[src/rtl/microcode_sequencer.sv]
// Microcode sequencer: decodes (opcode, micro-step) into a 16-bit control word plus advance/halt.
// Define SEQ_COND_JUMP_EN to add the carry/zero flag registers and the JC/JZ conditional jumps.
module microcode_sequencer #(
  parameter int INSTRUCTION_STEPS = 8,
  localparam int STEP_WIDTH = $clog2(INSTRUCTION_STEPS)
) (
  input  logic                  mclk,
  input  logic                  mrst_n,
  input  logic                  mclk_en,
  input  logic [STEP_WIDTH-1:0] i_step,
  input  logic [3:0]            i_opcode,
  input  logic                  i_alu_carry,
  input  logic                  i_alu_zero,
  output logic [15:0]           o_ctrl,
  output logic                  o_adv,
  output logic                  o_halt,
  output logic                  o_illegal
);

  localparam logic [15:0] C_HLT = 16'h8000;
  localparam logic [15:0] C_MI  = 16'h4000;
  localparam logic [15:0] C_RI  = 16'h2000;
  localparam logic [15:0] C_RO  = 16'h1000;
  localparam logic [15:0] C_IO  = 16'h0800;
  localparam logic [15:0] C_II  = 16'h0400;
  localparam logic [15:0] C_AI  = 16'h0200;
  localparam logic [15:0] C_AO  = 16'h0100;
  localparam logic [15:0] C_EO  = 16'h0080;
  localparam logic [15:0] C_SU  = 16'h0040;
  localparam logic [15:0] C_BI  = 16'h0020;
  localparam logic [15:0] C_OI  = 16'h0010;
  localparam logic [15:0] C_CE  = 16'h0008;
  localparam logic [15:0] C_CO  = 16'h0004;
  localparam logic [15:0] C_J   = 16'h0002;

`ifdef SEQ_COND_JUMP_EN
  localparam logic [15:0] C_FI  = 16'h0001;
`else
  localparam logic [15:0] C_FI  = 16'h0000;
`endif

  localparam int BIT_HLT = 15;
  localparam int BIT_FI  = 0;

  localparam logic [3:0] OP_LDA = 4'h1;
  localparam logic [3:0] OP_ADD = 4'h2;
  localparam logic [3:0] OP_SUB = 4'h3;
  localparam logic [3:0] OP_STA = 4'h4;
  localparam logic [3:0] OP_LDI = 4'h5;
  localparam logic [3:0] OP_JMP = 4'h6;
  localparam logic [3:0] OP_JC  = 4'h7;
  localparam logic [3:0] OP_JZ  = 4'h8;
  localparam logic [3:0] OP_OUT = 4'hE;
  localparam logic [3:0] OP_HLT = 4'hF;

  logic [7:0]  w_step;
  logic [15:0] w_ctrl;
  logic        w_adv;
  logic        w_illegal_op;
  logic        w_carry;
  logic        w_zero;
  logic        r_halt;
  logic        r_illegal;

  assign w_step = 8'(i_step);

`ifdef SEQ_COND_JUMP_EN
  logic r_carry;
  logic r_zero;

  // Flags only capture on flag-in steps, so a halt on the same step never blocks the update.
  always_ff @(posedge mclk or negedge mrst_n) begin
    if (!mrst_n) begin
      r_carry <= 1'b0;
      r_zero  <= 1'b0;
    end else if (mclk_en && w_ctrl[BIT_FI]) begin
      r_carry <= i_alu_carry;
      r_zero  <= i_alu_zero;
    end
  end

  assign w_carry = r_carry;
  assign w_zero  = r_zero;
`else
  logic w_unused_alu_flags;

  assign w_carry = 1'b0;
  assign w_zero  = 1'b0;
  assign w_unused_alu_flags = i_alu_carry ^ i_alu_zero;
`endif

  always_comb begin
    case (i_opcode)
      4'h9, 4'hA, 4'hB, 4'hC, 4'hD: w_illegal_op = 1'b1;
`ifndef SEQ_COND_JUMP_EN
      OP_JC, OP_JZ:                 w_illegal_op = 1'b1;
`endif
      default:                      w_illegal_op = 1'b0;
    endcase
  end

  // Anything not matched below is past the opcode's last step: emit nothing and advance.
  always_comb begin
    w_ctrl = 16'h0000;
    w_adv  = 1'b1;
    if (w_step == 8'd0) begin
      w_ctrl = C_CO | C_MI;
      w_adv  = 1'b0;
    end else if (w_step == 8'd1) begin
      w_ctrl = C_RO | C_II | C_CE;
      w_adv  = 1'b0;
    end else begin
      case (i_opcode)
        OP_LDA: begin
          case (w_step)
            8'd2: begin w_ctrl = C_IO | C_MI; w_adv = 1'b0; end
            8'd3: w_ctrl = C_RO | C_AI;
            default: ;
          endcase
        end
        OP_ADD, OP_SUB: begin
          case (w_step)
            8'd2: begin w_ctrl = C_IO | C_MI; w_adv = 1'b0; end
            8'd3: begin
              w_ctrl = C_RO | C_BI | ((i_opcode == OP_SUB) ? C_SU : 16'h0000);
              w_adv  = 1'b0;
            end
            8'd4: w_ctrl = C_EO | C_AI | C_FI | ((i_opcode == OP_SUB) ? C_SU : 16'h0000);
            default: ;
          endcase
        end
        OP_STA: begin
          case (w_step)
            8'd2: begin w_ctrl = C_IO | C_MI; w_adv = 1'b0; end
            8'd3: w_ctrl = C_AO | C_RI;
            default: ;
          endcase
        end
        OP_LDI: if (w_step == 8'd2) w_ctrl = C_IO | C_AI;
        OP_JMP: if (w_step == 8'd2) w_ctrl = C_IO | C_J;
`ifdef SEQ_COND_JUMP_EN
        OP_JC:  if (w_step == 8'd2 && w_carry) w_ctrl = C_IO | C_J;
        OP_JZ:  if (w_step == 8'd2 && w_zero) w_ctrl = C_IO | C_J;
`endif
        OP_OUT: if (w_step == 8'd2) w_ctrl = C_AO | C_OI;
        OP_HLT: begin
          if (w_step == 8'd2) begin
            w_ctrl = C_HLT;
            w_adv  = 1'b0;
          end
        end
        default: ;
      endcase
    end
  end

  // Halt and illegal are sticky until reset; both latch only on enabled edges.
  always_ff @(posedge mclk or negedge mrst_n) begin
    if (!mrst_n) begin
      r_halt    <= 1'b0;
      r_illegal <= 1'b0;
    end else if (mclk_en) begin
      if (w_ctrl[BIT_HLT]) r_halt <= 1'b1;
      if (w_step == 8'd2 && w_illegal_op) r_illegal <= 1'b1;
    end
  end

  assign o_ctrl    = w_ctrl;
  assign o_adv     = w_adv;
  assign o_halt    = r_halt | w_ctrl[BIT_HLT];
  assign o_illegal = r_illegal;

endmodule
[config.mk]
export PLATFORM = ihp-sg13g2
export DESIGN_NAME = microcode_sequencer
export DESIGN_NICKNAME = d
export VERILOG_FILES = /design/src/rtl/microcode_sequencer.sv
export SDC_FILE = /design/constraint.sdc
export NUM_CORES = 1
export LEC_CHECK = 0
export BUFFER_PORTS_ARGS = -buffer_cell sg13g2_buf_2
export CAP_MARGIN = 20
export CORE_AREA = 30 30 93 96
export DETAILED_ROUTE_END_ITERATION = 8
export DIE_AREA = 0 0 123 126
export SLEW_MARGIN = 20
export SYNTH_ARGS = -nofsm -noshare
export SYNTH_HDL_FRONTEND = slang
export SYNTH_SLANG_ARGS = --single-unit
[constraint.sdc]
create_clock -name mclk -period 0.8 [get_ports mclk]
set_input_delay 0.04 -clock mclk [delete_from_list [all_inputs] [get_ports mclk]]
set_output_delay 0.04 -clock mclk [all_outputs]
set_load 0.02 [all_outputs]
* Yosys cells after proc, flatten, opt, wreduce, memory -nomap -nowiden
Index checks and enable logic that the tools add are counted.
** Operators by class
- Add/sub/neg operators :: 0
- Multiply operators :: 0
- Divide/modulo/power cells :: 0
- Magnitude comparators :: 0
- Equal/unequal tests :: 19
- Shifts and indexed selects :: 0
- Multiplexer cells :: 17
- Bitwise operators :: 1
- Reductions and logical operators :: 8
** Operators by type and width (number)
- one-hot mux 16 bit (7 select lines) :: 1
- one-hot mux 15 bit (2 select lines) :: 2
- two-way mux 16 bit :: 3
- one-hot mux 15 bit (3 select lines) :: 1
- equality test 4 bit (second input constant) :: 8
- two-way mux 12 bit :: 2
- equality test 4 x 3 -> 1 bit (second input constant) :: 4
- two-way mux 9 bit :: 1
- equality test 4 x 2 -> 1 bit (second input constant) :: 2
- logical NOT 8 bit :: 1
- two-way mux 7 bit :: 1
- OR reduction 7 bit :: 1
- equality test 3 x 2 -> 1 bit (second input constant) :: 2
- two-way mux 1 bit :: 5
- equality test 4 x 1 -> 1 bit (second input constant) :: 1
- AND reduction 2 bit :: 2
- OR reduction 2 bit :: 2
- equality test 3 x 1 -> 1 bit (second input constant) :: 1
- equality test 3 bit (second input constant) :: 1
- OR reduction 3 bit :: 1
- one-hot mux 1 bit (2 select lines) :: 1
- logical AND 1 bit :: 1
- bitwise OR 1 bit :: 1
** Word-level totals
- Register bits :: 2
- Latch bits :: 0
- Bits in writable memories :: 0
- Bits in read-only memories :: 0
- Input bits :: 12
- Memories :: 0

* Depth between registers and ports, before layout
Gate-level depths: netlist of the first run.
- Depth in word-level cells :: 7
- Gate-level depth with buffers :: 5
- Depth with buffers taken out :: 4

* Worst setup path after synthesis of the first run
OpenSTA, ideal clock, no wires.
- Kind :: input -> output
- Start :: input port i_opcode[2]
- End :: output port o_ctrl[9]
- Data arrival time :: 752 ps
- Data required time :: 760 ps
- Setup slack :: 8 ps
- Stages on the path :: 5
- Path through :: buf_4 nor2_2 nand3_1 nor3_1 nand2b_1
** Between the ends
- Word-level cells in the longest chain between the ends :: 5
- Elaborated cells on any way between the ends :: 12
- Classes of those cells :: 8 x eq/ne; 3 x mux; 1 x reduce/logical
** RTL lines
- from (decl) :: RTL line 11 : input logic [3:0] i_opcode,
- equality test 4 x 2 -> 1 bit :: RTL line 113 : case (i_opcode)
- OR reduction 2 bit :: RTL line 113
- one-hot mux 16 bit (7 select lines) (*) :: RTL line 113
- two-way mux 16 bit (*) :: RTL line 109 : end else if (w_step == 8'd1) begin
- two-way mux 16 bit (*) :: RTL line 106 : if (w_step == 8'd0) begin
- to (decl) :: RTL line 14 : output logic [15:0] o_ctrl,
Every way passes the cells marked *; elsewhere a longest branch is shown, timed or not.

* Final worst setup path of the first run
- Start :: input port i_step[1]
- End :: output port o_halt
** Between the ends
- Word-level cells in the longest chain between the ends :: 6
- Elaborated cells on any way between the ends :: 8
- Classes of those cells :: 2 x eq/ne; 4 x mux; 1 x bitwise; 1 x reduce/logical
** RTL lines
- from (decl) :: RTL line 10 : input logic [STEP_WIDTH-1:0] i_step,
- equality test 3 x 2 -> 1 bit :: RTL line 147 : if (w_step == 8'd2) begin
- two-way mux 16 bit :: RTL line 147
- one-hot mux 16 bit (7 select lines) :: RTL line 113
- two-way mux 16 bit :: RTL line 109
- two-way mux 16 bit (*) :: RTL line 106
- bitwise OR 1 bit (*) :: RTL line 170 : assign o_halt = r_halt | w_ctrl[BIT_HLT];
- to (decl) :: RTL line 16 : output logic o_halt,
Marked as above.

==> summary.txt, run 1 <==
Relative slew slack -> 0.945
Antenna viol nets, final -> 0
# rows -> 17
Max-Cap Viols -> 0
Count of cell types in the netlist -> 29
Core Area -> 4010 sq um
CTS H-tree depth -> 1
Fill count -> 301
Wire per inst -> 25.4 um
Via density -> 5.27
Setup Skew -> 0 ns
Peak VDD IR -> 2300 uV
Sequential area share after synthesis -> 0.130
Primary FF master, synth -> dfrbpq_1
Worst endpoint required time -> 0.76 ns
Initial antenna violation count -> 0
Max-fanout violation count -> 0
Postcts setup bufs -> 0
Diodes inserted -> 0
Crit path max fanout -> 6
Slowest CP cell -> nor3_2
CP most frequent cell -> buf_2
Comb power frac -> 0.392
Routed WL -> 2.49 mm
Most frequent cells in the layout -> 30 x buf_2, 11 x buf_1, 7 x nand2_1
CTS max path bufs -> 2
Status -> complete, no violations
TritonCTS clock tree -> done
Switch Pwr -> 0.140 mW
Post-Synthesis Cells -> 64
Final period utilization -> 0.913
DR vias -> 516
Mapped Nets -> 76
CTS clock-pin slew for the worst setup and hold paths -> 0.02 ns
RSZ-0062 raised after global routing -> no
Final net count -> 112
CP arrival -> 0.69 ns
Synth warn -> 1
Gr ovfl total -> 0
Wire length on Metal2 -> 1.16 mm
Clk sinks -> 2
Pwr/cell area -> 437 nW/um^2
Die Area -> 15,500 sq um
CP startpoint kind -> input pin
Metal3 WL post-DR -> 1.33 mm
Hold Crit Class -> input pin to async pin
CTS Buf Count -> 3
Die H -> 126 um
Post-synthesis register bit count -> 2
Final cell count without fillers -> 98
Min Tclk post-route -> 0.731 ns
Metal4 routed WL -> 0 um
Die Width -> 123 um
Max-slew violations -> 0
CP max stage delay -> 0.15 ns
Area Growth Syn to Fin -> 34.1%
Setup-failing EPs final -> 0
Worst-Skew Late Latency -> 0.13 ns
Sum Neg Setup Slack -> 0 ns
Final hold vios -> 0
Remaining DRCs -> 0
Sequential Power Share -> 0.359
IO Port Bufs -> 27
Worst slew pin tran -> 0.139 ns
RePlAce Congestion -> 0.566
Cell Area, Synth -> 757 sq um
CP cell instances -> buf_2 -> nor2b_2 -> nand2b_2 -> nor3_2 -> or2_2 -> buf_2
Vias in the first global route -> 573
Layout cell share with drive strength beyond 1 -> 0.367
Syn avg cell area -> 11.8 sq um
WHS -> 0.0773 ns
Global Route Usage Sum -> 0.0219
Pint -> 0.303 mW
Dpl hpwl -> 2.18 mm
Starting Density -> 0.189
Leading cell type in the layout, fill and taps excluded -> buf_2
Violation count after the first detailed-route iteration -> 41
I/O pin count -> 31
Leak -> 188 nW
Largest net degree at the start of global routing -> 9
Total power -> 0.443 mW
Clock power share -> 0.248
CTS root buffer -> buf_2
DRT Pass-1 Iters -> 3
Fmax -> 1370 MHz
CP endpoint kind -> output port
Dpl cells -> 95
First-pass GRT wire length -> 3.65 mm
Tapcells -> 0
Kind of critical path -> input pin to output port
Sw Ratio -> 0.315
metal layers:
metal | up-vias | share of wire | global-route usage
Metal5 | - | 0 | 0
Metal2 | 227 | 0.47 | 0.0469
Metal1 | 289 | - | -
Metal4 | 0 | 0 | 0
Metal3 | 0 | 0.53 | 0.0412
area by class of cell:
cell class                 count  area [sq um]  share of cell area
tie                            1          7.26             0.00716
inverter                       2          10.9              0.0107
multi-input combinational     52           546               0.538
clock buffer                   3          27.2              0.0268
timing repair buffer          38           325               0.320
sequential                     2          98.0              0.0966
per-stage QoR:
stage	util	worst slack (ns)	cell area, sq um
floorplan	-	0.00777	757
global placement	0.245	0.0640	983
detailed placement	0.245	0.0555	983
CTS	0.252	0.0488	1010
global route	0.253	0.0144	1010
finish	0.253	0.0694	1010
worst paths after layout:
path | start | to | slack [ns] | cells after the start
max | i_step[1] | o_halt | 0.07 | 6
min | mrst_n | o_illegal | 0.08 | 1
max reg2reg | r_halt | r_halt | 0.41 | 1
min reg2reg | o_illegal | o_illegal | 0.28 | 1
max in group asynchronous | mrst_n | r_halt | 0.70 | 1
min in group mclk | mclk_en | r_halt | 0.11 | 2
critical path: cells and delay by family:
kind / cells / cell delay (ns)
simple gates: 4 / 0.49
buf+inv: 2 / 0.16
state kept, by name, indices dropped and copies added, names as in the netlist:
name and count:
o_illegal 1, r_halt 1
what timing repair did:
item,CTS,global route
hold buffers,0,0
endpoints found under the setup margin,0,1
resized for setup,0,1
cells by family (layout without fill, tap and decap cells):
logic type             after synthesis  count (layout)  synth area share
AO/OA/AOI/OAI                        6               6            0.0839
XOR/XNOR                             2               2            0.0384
buffers and inverters                9              43             0.144
flip-flops                           2               2             0.130
multiplexers                         2               2            0.0480
other                                1               1           0.00959
AND/OR/NAND/NOR                     42              42             0.547
power groups by stage:
| stage | registers, mW | logic (mW) | clock network, mW |
|---|---|---|---|
| after floorplan | 0.165 | 0.109 | 0 |
| after global placement | 0.160 | 0.171 | 0 |
| after detailed placement | 0.160 | 0.174 | 0 |
| after CTS | 0.159 | 0.174 | 0.112 |
| after global routing | 0.161 | 0.189 | 0.116 |
| final | 0.159 | 0.174 | 0.110 |
synth_stat cells (3+ instances only):
library cell,count,area share
nand2b_1,5,0.060
nor2_1,4,0.038
nor3_1,5,0.060
buf_1,3,0.029
nor4_1,3,0.043
nand2_1,7,0.067
nand4_1,5,0.072
(Power assumes the default switching activity.)
==> run 2: changes to the inputs <==
--- a/config.mk
+++ b/config.mk
@@ -5,6 +5,7 @@
 export SDC_FILE = /design/constraint.sdc
 export NUM_CORES = 1
 export LEC_CHECK = 0
+export ABC_AREA = 1
 export BUFFER_PORTS_ARGS = -buffer_cell sg13g2_buf_2
 export CAP_MARGIN = 20
 export CORE_AREA = 30 30 93 96
==> run 2 against run 1 <==
Final area shrank 10%. Sequential share of layout area rose by 1.1 points. Utilization fell by 2.5 points. Sequential power hardly changed. Worst setup slack got worse by 0.038 ns. Clock power about the same. Cell count down 1.0%. Sequential cell count did not move. Combinational power fell by 17%. Power shrank 6.8%. Via count fell by 11%. Register-to-register slack is essentially flat. Critical path type unchanged. Critical endpoint unchanged. Largest power group is now sequential cells.
==> summary.txt, run 2 <==
Relative slew slack -> 0.946
Min Tclk post-route -> 0.769 ns
Final Core Density -> 0.228
Wire length on Metal2 -> 1.23 mm
Remaining DRCs -> 0
Global Route Usage Sum -> 0.0207
Max-Cap Viols -> 0
Metal3 WL post-DR -> 1.11 mm
Sw Ratio -> 0.302
Max-fanout violation count -> 0
CTS clock-pin slew for the worst setup and hold paths -> 0.02 ns
Switch Pwr -> 0.125 mW
Wire per inst -> 24.2 um
Metal4 routed WL -> 6 um
CP cell instances -> buf_2 -> nand2b_2 -> nor2_2 -> buf_2 -> buf_1 -> a21o_1 -> buf_2
Comb power frac -> 0.351
Post-Synthesis Cells -> 66
DRT Pass-1 Iters -> 4
Fill count -> 316
CP startpoint kind -> input pin
Initial antenna violation count -> 0
Most frequent cells in the layout -> 31 x buf_2, 12 x nand2_1, 11 x inv_1
TritonCTS clock tree -> done
Synth warn -> 1
Hold Crit Class -> input pin to async pin
CP max stage delay -> 0.12 ns
Leading cell type in the layout, fill and taps excluded -> buf_2
Crit path max fanout -> 5
WP buf/inv -> 4
CTS H-tree depth -> 1
Worst-Skew Late Latency -> 0.13 ns
Final worst setup slack -> 0.0315 ns
Setup WS pre-CTS -> 0.0435 ns
CTS Buf Count -> 3
Final net count -> 111
Peak VDD IR -> 3480 uV
CP endpoint kind -> output port
Top-count cell post-synth -> inv_1
Primary FF master, synth -> dfrbpq_1
Worst slew pin tran -> 0.135 ns
Post-synth top cells -> 13 x inv_1, 12 x nand2_1, 12 x nor2_1
Placed Area -> 851 sq um
CP arrival -> 0.73 ns
Max-slew violations -> 0
DR vias -> 460
Violation count after the first detailed-route iteration -> 12
CTS root buffer -> buf_2
Mapped Nets -> 78
Die Width -> 123 um
Clk sinks -> 2
Final hold vios -> 0
Core Area -> 4010 sq um
Slowest CP cell -> nand2b_2
Antenna viol nets, final -> 0
Setup Skew -> 0 ns
Vias in the first global route -> 497
Sum Neg Setup Slack -> 0 ns
Final period utilization -> 0.961
Sequential Power Share -> 0.387
Routed WL -> 2.35 mm
CP delay by family, top -> buffers and inverters
Starting Density -> 0.153
CP most frequent cell -> buf_2
Design area -> 913 sq um
IO Port Bufs -> 27
Pwr/cell area -> 452 nW/um^2
Setup-failing EPs final -> 0
CTS max path bufs -> 2
Worst endpoint required time -> 0.76 ns
Main area contributors after synthesis -> dfrbpq_1 16%, nand2_1 14%, nor2_1 14%, inv_1 12%, nand2b_1 5.9%
Syn avg cell area -> 9.29 sq um
Sequential area share after synthesis -> 0.160
Count of cell types in the netlist -> 18
Status -> complete, no violations
Tapcells -> 0
Via density -> 4.74
Cell Area, Synth -> 613 sq um
Die Area -> 15,500 sq um
Synth top area share -> 0.160
Pint -> 0.288 mW
# rows -> 17
I/O pin count -> 31
Kind of critical path -> input pin to output port
Gr ovfl total -> 0
Die H -> 126 um
Leak -> 193 nW
RePlAce Congestion -> 0.552
First-pass GRT wire length -> 3.36 mm
Area Growth Syn to Fin -> 48.8%
Fmax -> 1300 MHz
Layout cell share with drive strength beyond 1 -> 0.433
Largest net degree at the start of global routing -> 7
Dpl hpwl -> 2.07 mm
Clock power share -> 0.263
Diodes inserted -> 0
Cell taking the most area after synthesis -> dfrbpq_1
Post-synthesis register bit count -> 2
-- run 2: changes by cell type after synthesis, moves of 3 or more --
cell / before / now
inv_1: 2 / 13
nor2_1: 4 / 12
nand2_1: 7 / 12
nor3_1: 5 / 0
nor4_1: 3 / 0
-- run 2: routing by layer --
metal,up-vias,share of wire,GRT usage
Metal1,262,-,-
Metal2,195,0.52,0.0472
Metal3,3,0.47,0.0369
Metal4,0,0.0026,0
Metal5,-,0,0
-- run 2: path summary, 6_finish.rpt --
kind,start,endpoint,slack (ns),cells after the start
min in group mclk,mclk_en,r_halt,0.12,2
worst max register to register,r_halt,r_halt,0.41,1
max in group asynchronous,mrst_n,o_illegal,0.70,1
worst min register to register,r_halt,r_halt,0.28,1
worst min-delay path,mrst_n,r_halt,0.08,1
worst max-delay path,i_step[2],o_halt,0.03,7
-- run 2: power by group through the flow --
stage	logic, mW	registers (mW)	clock network [mW]
6_report	0.145	0.160	0.108
5_1_grt	0.160	0.161	0.124
4_1_cts	0.142	0.160	0.112
3_5_place_dp	0.141	0.161	0
3_3_place_gp	0.138	0.161	0
2_1_floorplan	0.0719	0.167	0
-- run 2: stage by stage --
step                cells  hold WS, ns  total power [mW]
floorplan              66        0.137             0.239
global placement       92        0.211             0.299
detailed placement     92        0.212             0.302
CTS                    95       0.0756             0.414
global route           97       0.0676             0.445
finish                 97       0.0798             0.413
-- run 2: cells by family after synthesis --
| logic type | count (synthesis) | synth area share |
|---|---|---|
| AOI/OAI and AO/OA | 5 | 0.0887 |
| buffers and inverters | 16 | 0.151 |
| DFF | 2 | 0.160 |
| other | 1 | 0.0118 |
| and+or+nand+nor | 42 | 0.589 |
-- run 2: what timing repair did --
action                                  in CTS  in global routing
gates resized for setup                      0                  6
setup buffers                                0                  2
hold buffers                                 0                  0
endpoints found under the setup margin       0                  3
-- run 2: cell type report --
type / instances / area, sq um / area share
Multi-Input combinational cell: 47 / 430 / 0.471
Clock buffer: 3 / 27.2 / 0.0298
Tie cell: 1 / 7.26 / 0.00795
Sequential cell: 2 / 98.0 / 0.107
Inverter: 14 / 81.6 / 0.0895
Timing Repair Buffer: 30 / 269 / 0.294
==> run 3: changes to the inputs <==
--- a/config.mk
+++ b/config.mk
@@ -7,7 +7,7 @@
 export LEC_CHECK = 0
 export ABC_AREA = 1
 export BUFFER_PORTS_ARGS = -buffer_cell sg13g2_buf_2
-export CAP_MARGIN = 20
+export CAP_MARGIN = 15
 export CORE_AREA = 30 30 93 96
 export DETAILED_ROUTE_END_ITERATION = 8
 export DIE_AREA = 0 0 123 126
==> constraint.sdc (replaced) <==
create_clock -name mclk -period 0.9 [get_ports mclk]
set_input_delay 0.045 -clock mclk [delete_from_list [all_inputs] [get_ports mclk]]
set_output_delay 0.045 -clock mclk [all_outputs]
set_load 0.02 [all_outputs]
==> run 3 against run 2 <==
Global-route usage about the same. Clock power shrank 9.9%. Count of clock-buffer cells in the layout stayed put. Clock skew is the same. Sequential cell count did not move. Final area shrank 4.6%. Register-to-register slack improved by 0.10 ns. Power decreased by 12%. Largest cell class unchanged.
==> summary.txt, run 3 (synthesis gave the netlist of run 2 again) <==
Status -> complete, no violations
Total power -> 0.363 mW
Violation count after the first detailed-route iteration -> 8
DRT Pass-1 Iters -> 3
Final net count -> 108
Die Area -> 15,500 sq um
CTS max path bufs -> 2
Vias in the first global route -> 501
Via density -> 4.78
Worst-Skew Late Latency -> 0.13 ns
Min Tclk post-route -> 0.780 ns
Max-slew violations -> 0
Worst endpoint required time -> 0.85 ns
Sum Neg Setup Slack -> 0 ns
Final period utilization -> 0.867
Leak -> 197 nW
Die Width -> 123 um
Largest net degree at the start of global routing -> 8
# rows -> 17
Pwr/cell area -> 417 nW/um^2
CP arrival -> 0.74 ns
Layout cell share with drive strength beyond 1 -> 0.372
Fmax -> 1280 MHz
Max-Cap Viols -> 0
Crit path max fanout -> 7
CP most frequent cell -> buf_2
Kind of critical path -> input pin to output port
Starting Density -> 0.153
Max-fanout violation count -> 0
Postcts setup bufs -> 0
Setup Skew -> 0 ns
Die H -> 126 um
CP startpoint kind -> input pin
Worst slew pin tran -> 0.144 ns
Hold Crit Class -> input pin to async pin
Register area -> 98.0 sq um
Slowest CP cell -> nand4_1
IO Port Bufs -> 27
CTS H-tree depth -> 1
CP endpoint kind -> output port
Relative slew slack -> 0.942
I/O pin count -> 31
CP cell instances -> buf_2 -> nand2b_2 -> nor2_2 -> nand4_1 -> nand3_1 -> buf_2
Tapcells -> 0
Most frequent cells in the layout -> 30 x buf_2, 13 x inv_1, 12 x nor2_1, 12 x nand2_1, 4 x nand2b_1
Diodes inserted -> 0
WP buf/inv -> 2
DR vias -> 449
Fill count -> 312
Setup-failing EPs final -> 0
CTS Buf Count -> 3
Antenna viol nets, final -> 0
Hold buffer count at CTS -> 0
Global Route Usage Sum -> 0.0209
CP delay by family, top -> simple AND/OR/NAND/NOR gates
Core Area -> 4010 sq um
Initial antenna violation count -> 0
CP max stage delay -> 0.16 ns
Final hold vios -> 0
RSZ-0062 raised after global routing -> no
Remaining DRCs -> 0
Wire per inst -> 24.4 um
Leading cell type in the layout, fill and taps excluded -> buf_2
Dpl hpwl -> 2.05 mm
CTS root buffer -> buf_2
Metal4 routed WL -> 0 um
Area Growth Syn to Fin -> 42.0%
Gr ovfl total -> 0
Routed WL -> 2.29 mm
Area of the multi-input gates -> 415 sq um
Wire length on Metal2 -> 1.18 mm
RePlAce Congestion -> 0.552
Metal3 WL post-DR -> 1.11 mm
Peak VDD IR -> 3330 uV
CTS clock-pin slew for the worst setup and hold paths -> 0.02 ns
TritonCTS clock tree -> done
First-pass GRT wire length -> 3.41 mm
Post-cts resize count -> 0
Clk sinks -> 2
==> run 3: changes by cell type in the layout (fill, tap and decap cells not counted), sizes merged <==
cell / change
buf: -3
==> run 3: through the flow <==
stage	cell area (sq um)	utilization	cells	setup slack (ns)	hold slack (ns)
after floorplan	613	-	66	0.240	0.142
after global placement	844	0.210	91	0.124	0.216
after detailed placement	844	0.210	91	0.123	0.216
after CTS	871	0.217	94	0.120	0.0812
after global routing	871	0.217	94	0.0150	0.0727
final	871	0.217	94	0.120	0.0825
==> run 3: cell type report <==
cell class                 count  share of cell area
timing repair buffer          27               0.281
clock buffer                   3              0.0313
sequential                     2               0.112
multi-input combinational     47               0.477
tie                            1             0.00833
inverter                      14              0.0896
==> run 3: where the power goes <==
group | total, mW | switching [mW] | internal [mW]
combinational | 0.123 | 0.0728 | 0.0503
clock | 0.0973 | 0.0326 | 0.0646
sequential | 0.142 | 0.00395 | 0.138
==> run 3: worst paths after layout <==
kind | startpoint | endpoint | slack (ns) | cells past startpoint
worst max-delay path | i_step[2] | o_ctrl[11] | 0.12 | 6
worst min-delay path | mrst_n | r_halt | 0.08 | 1
worst max register to register | r_halt | r_halt | 0.51 | 1
worst min register to register | r_halt | r_halt | 0.28 | 1
max in group asynchronous | mrst_n | o_illegal | 0.80 | 1
min in group mclk | mclk_en | r_halt | 0.12 | 2
==> run 3: per-layer routing <==
metal   global-route usage  vias to the layer above  share of wire
Metal4                   0                        0              0
Metal2              0.0484                      192           0.52
Metal1                   -                      257              -
Metal5                   0                        -              0
Metal3              0.0367                        0           0.48
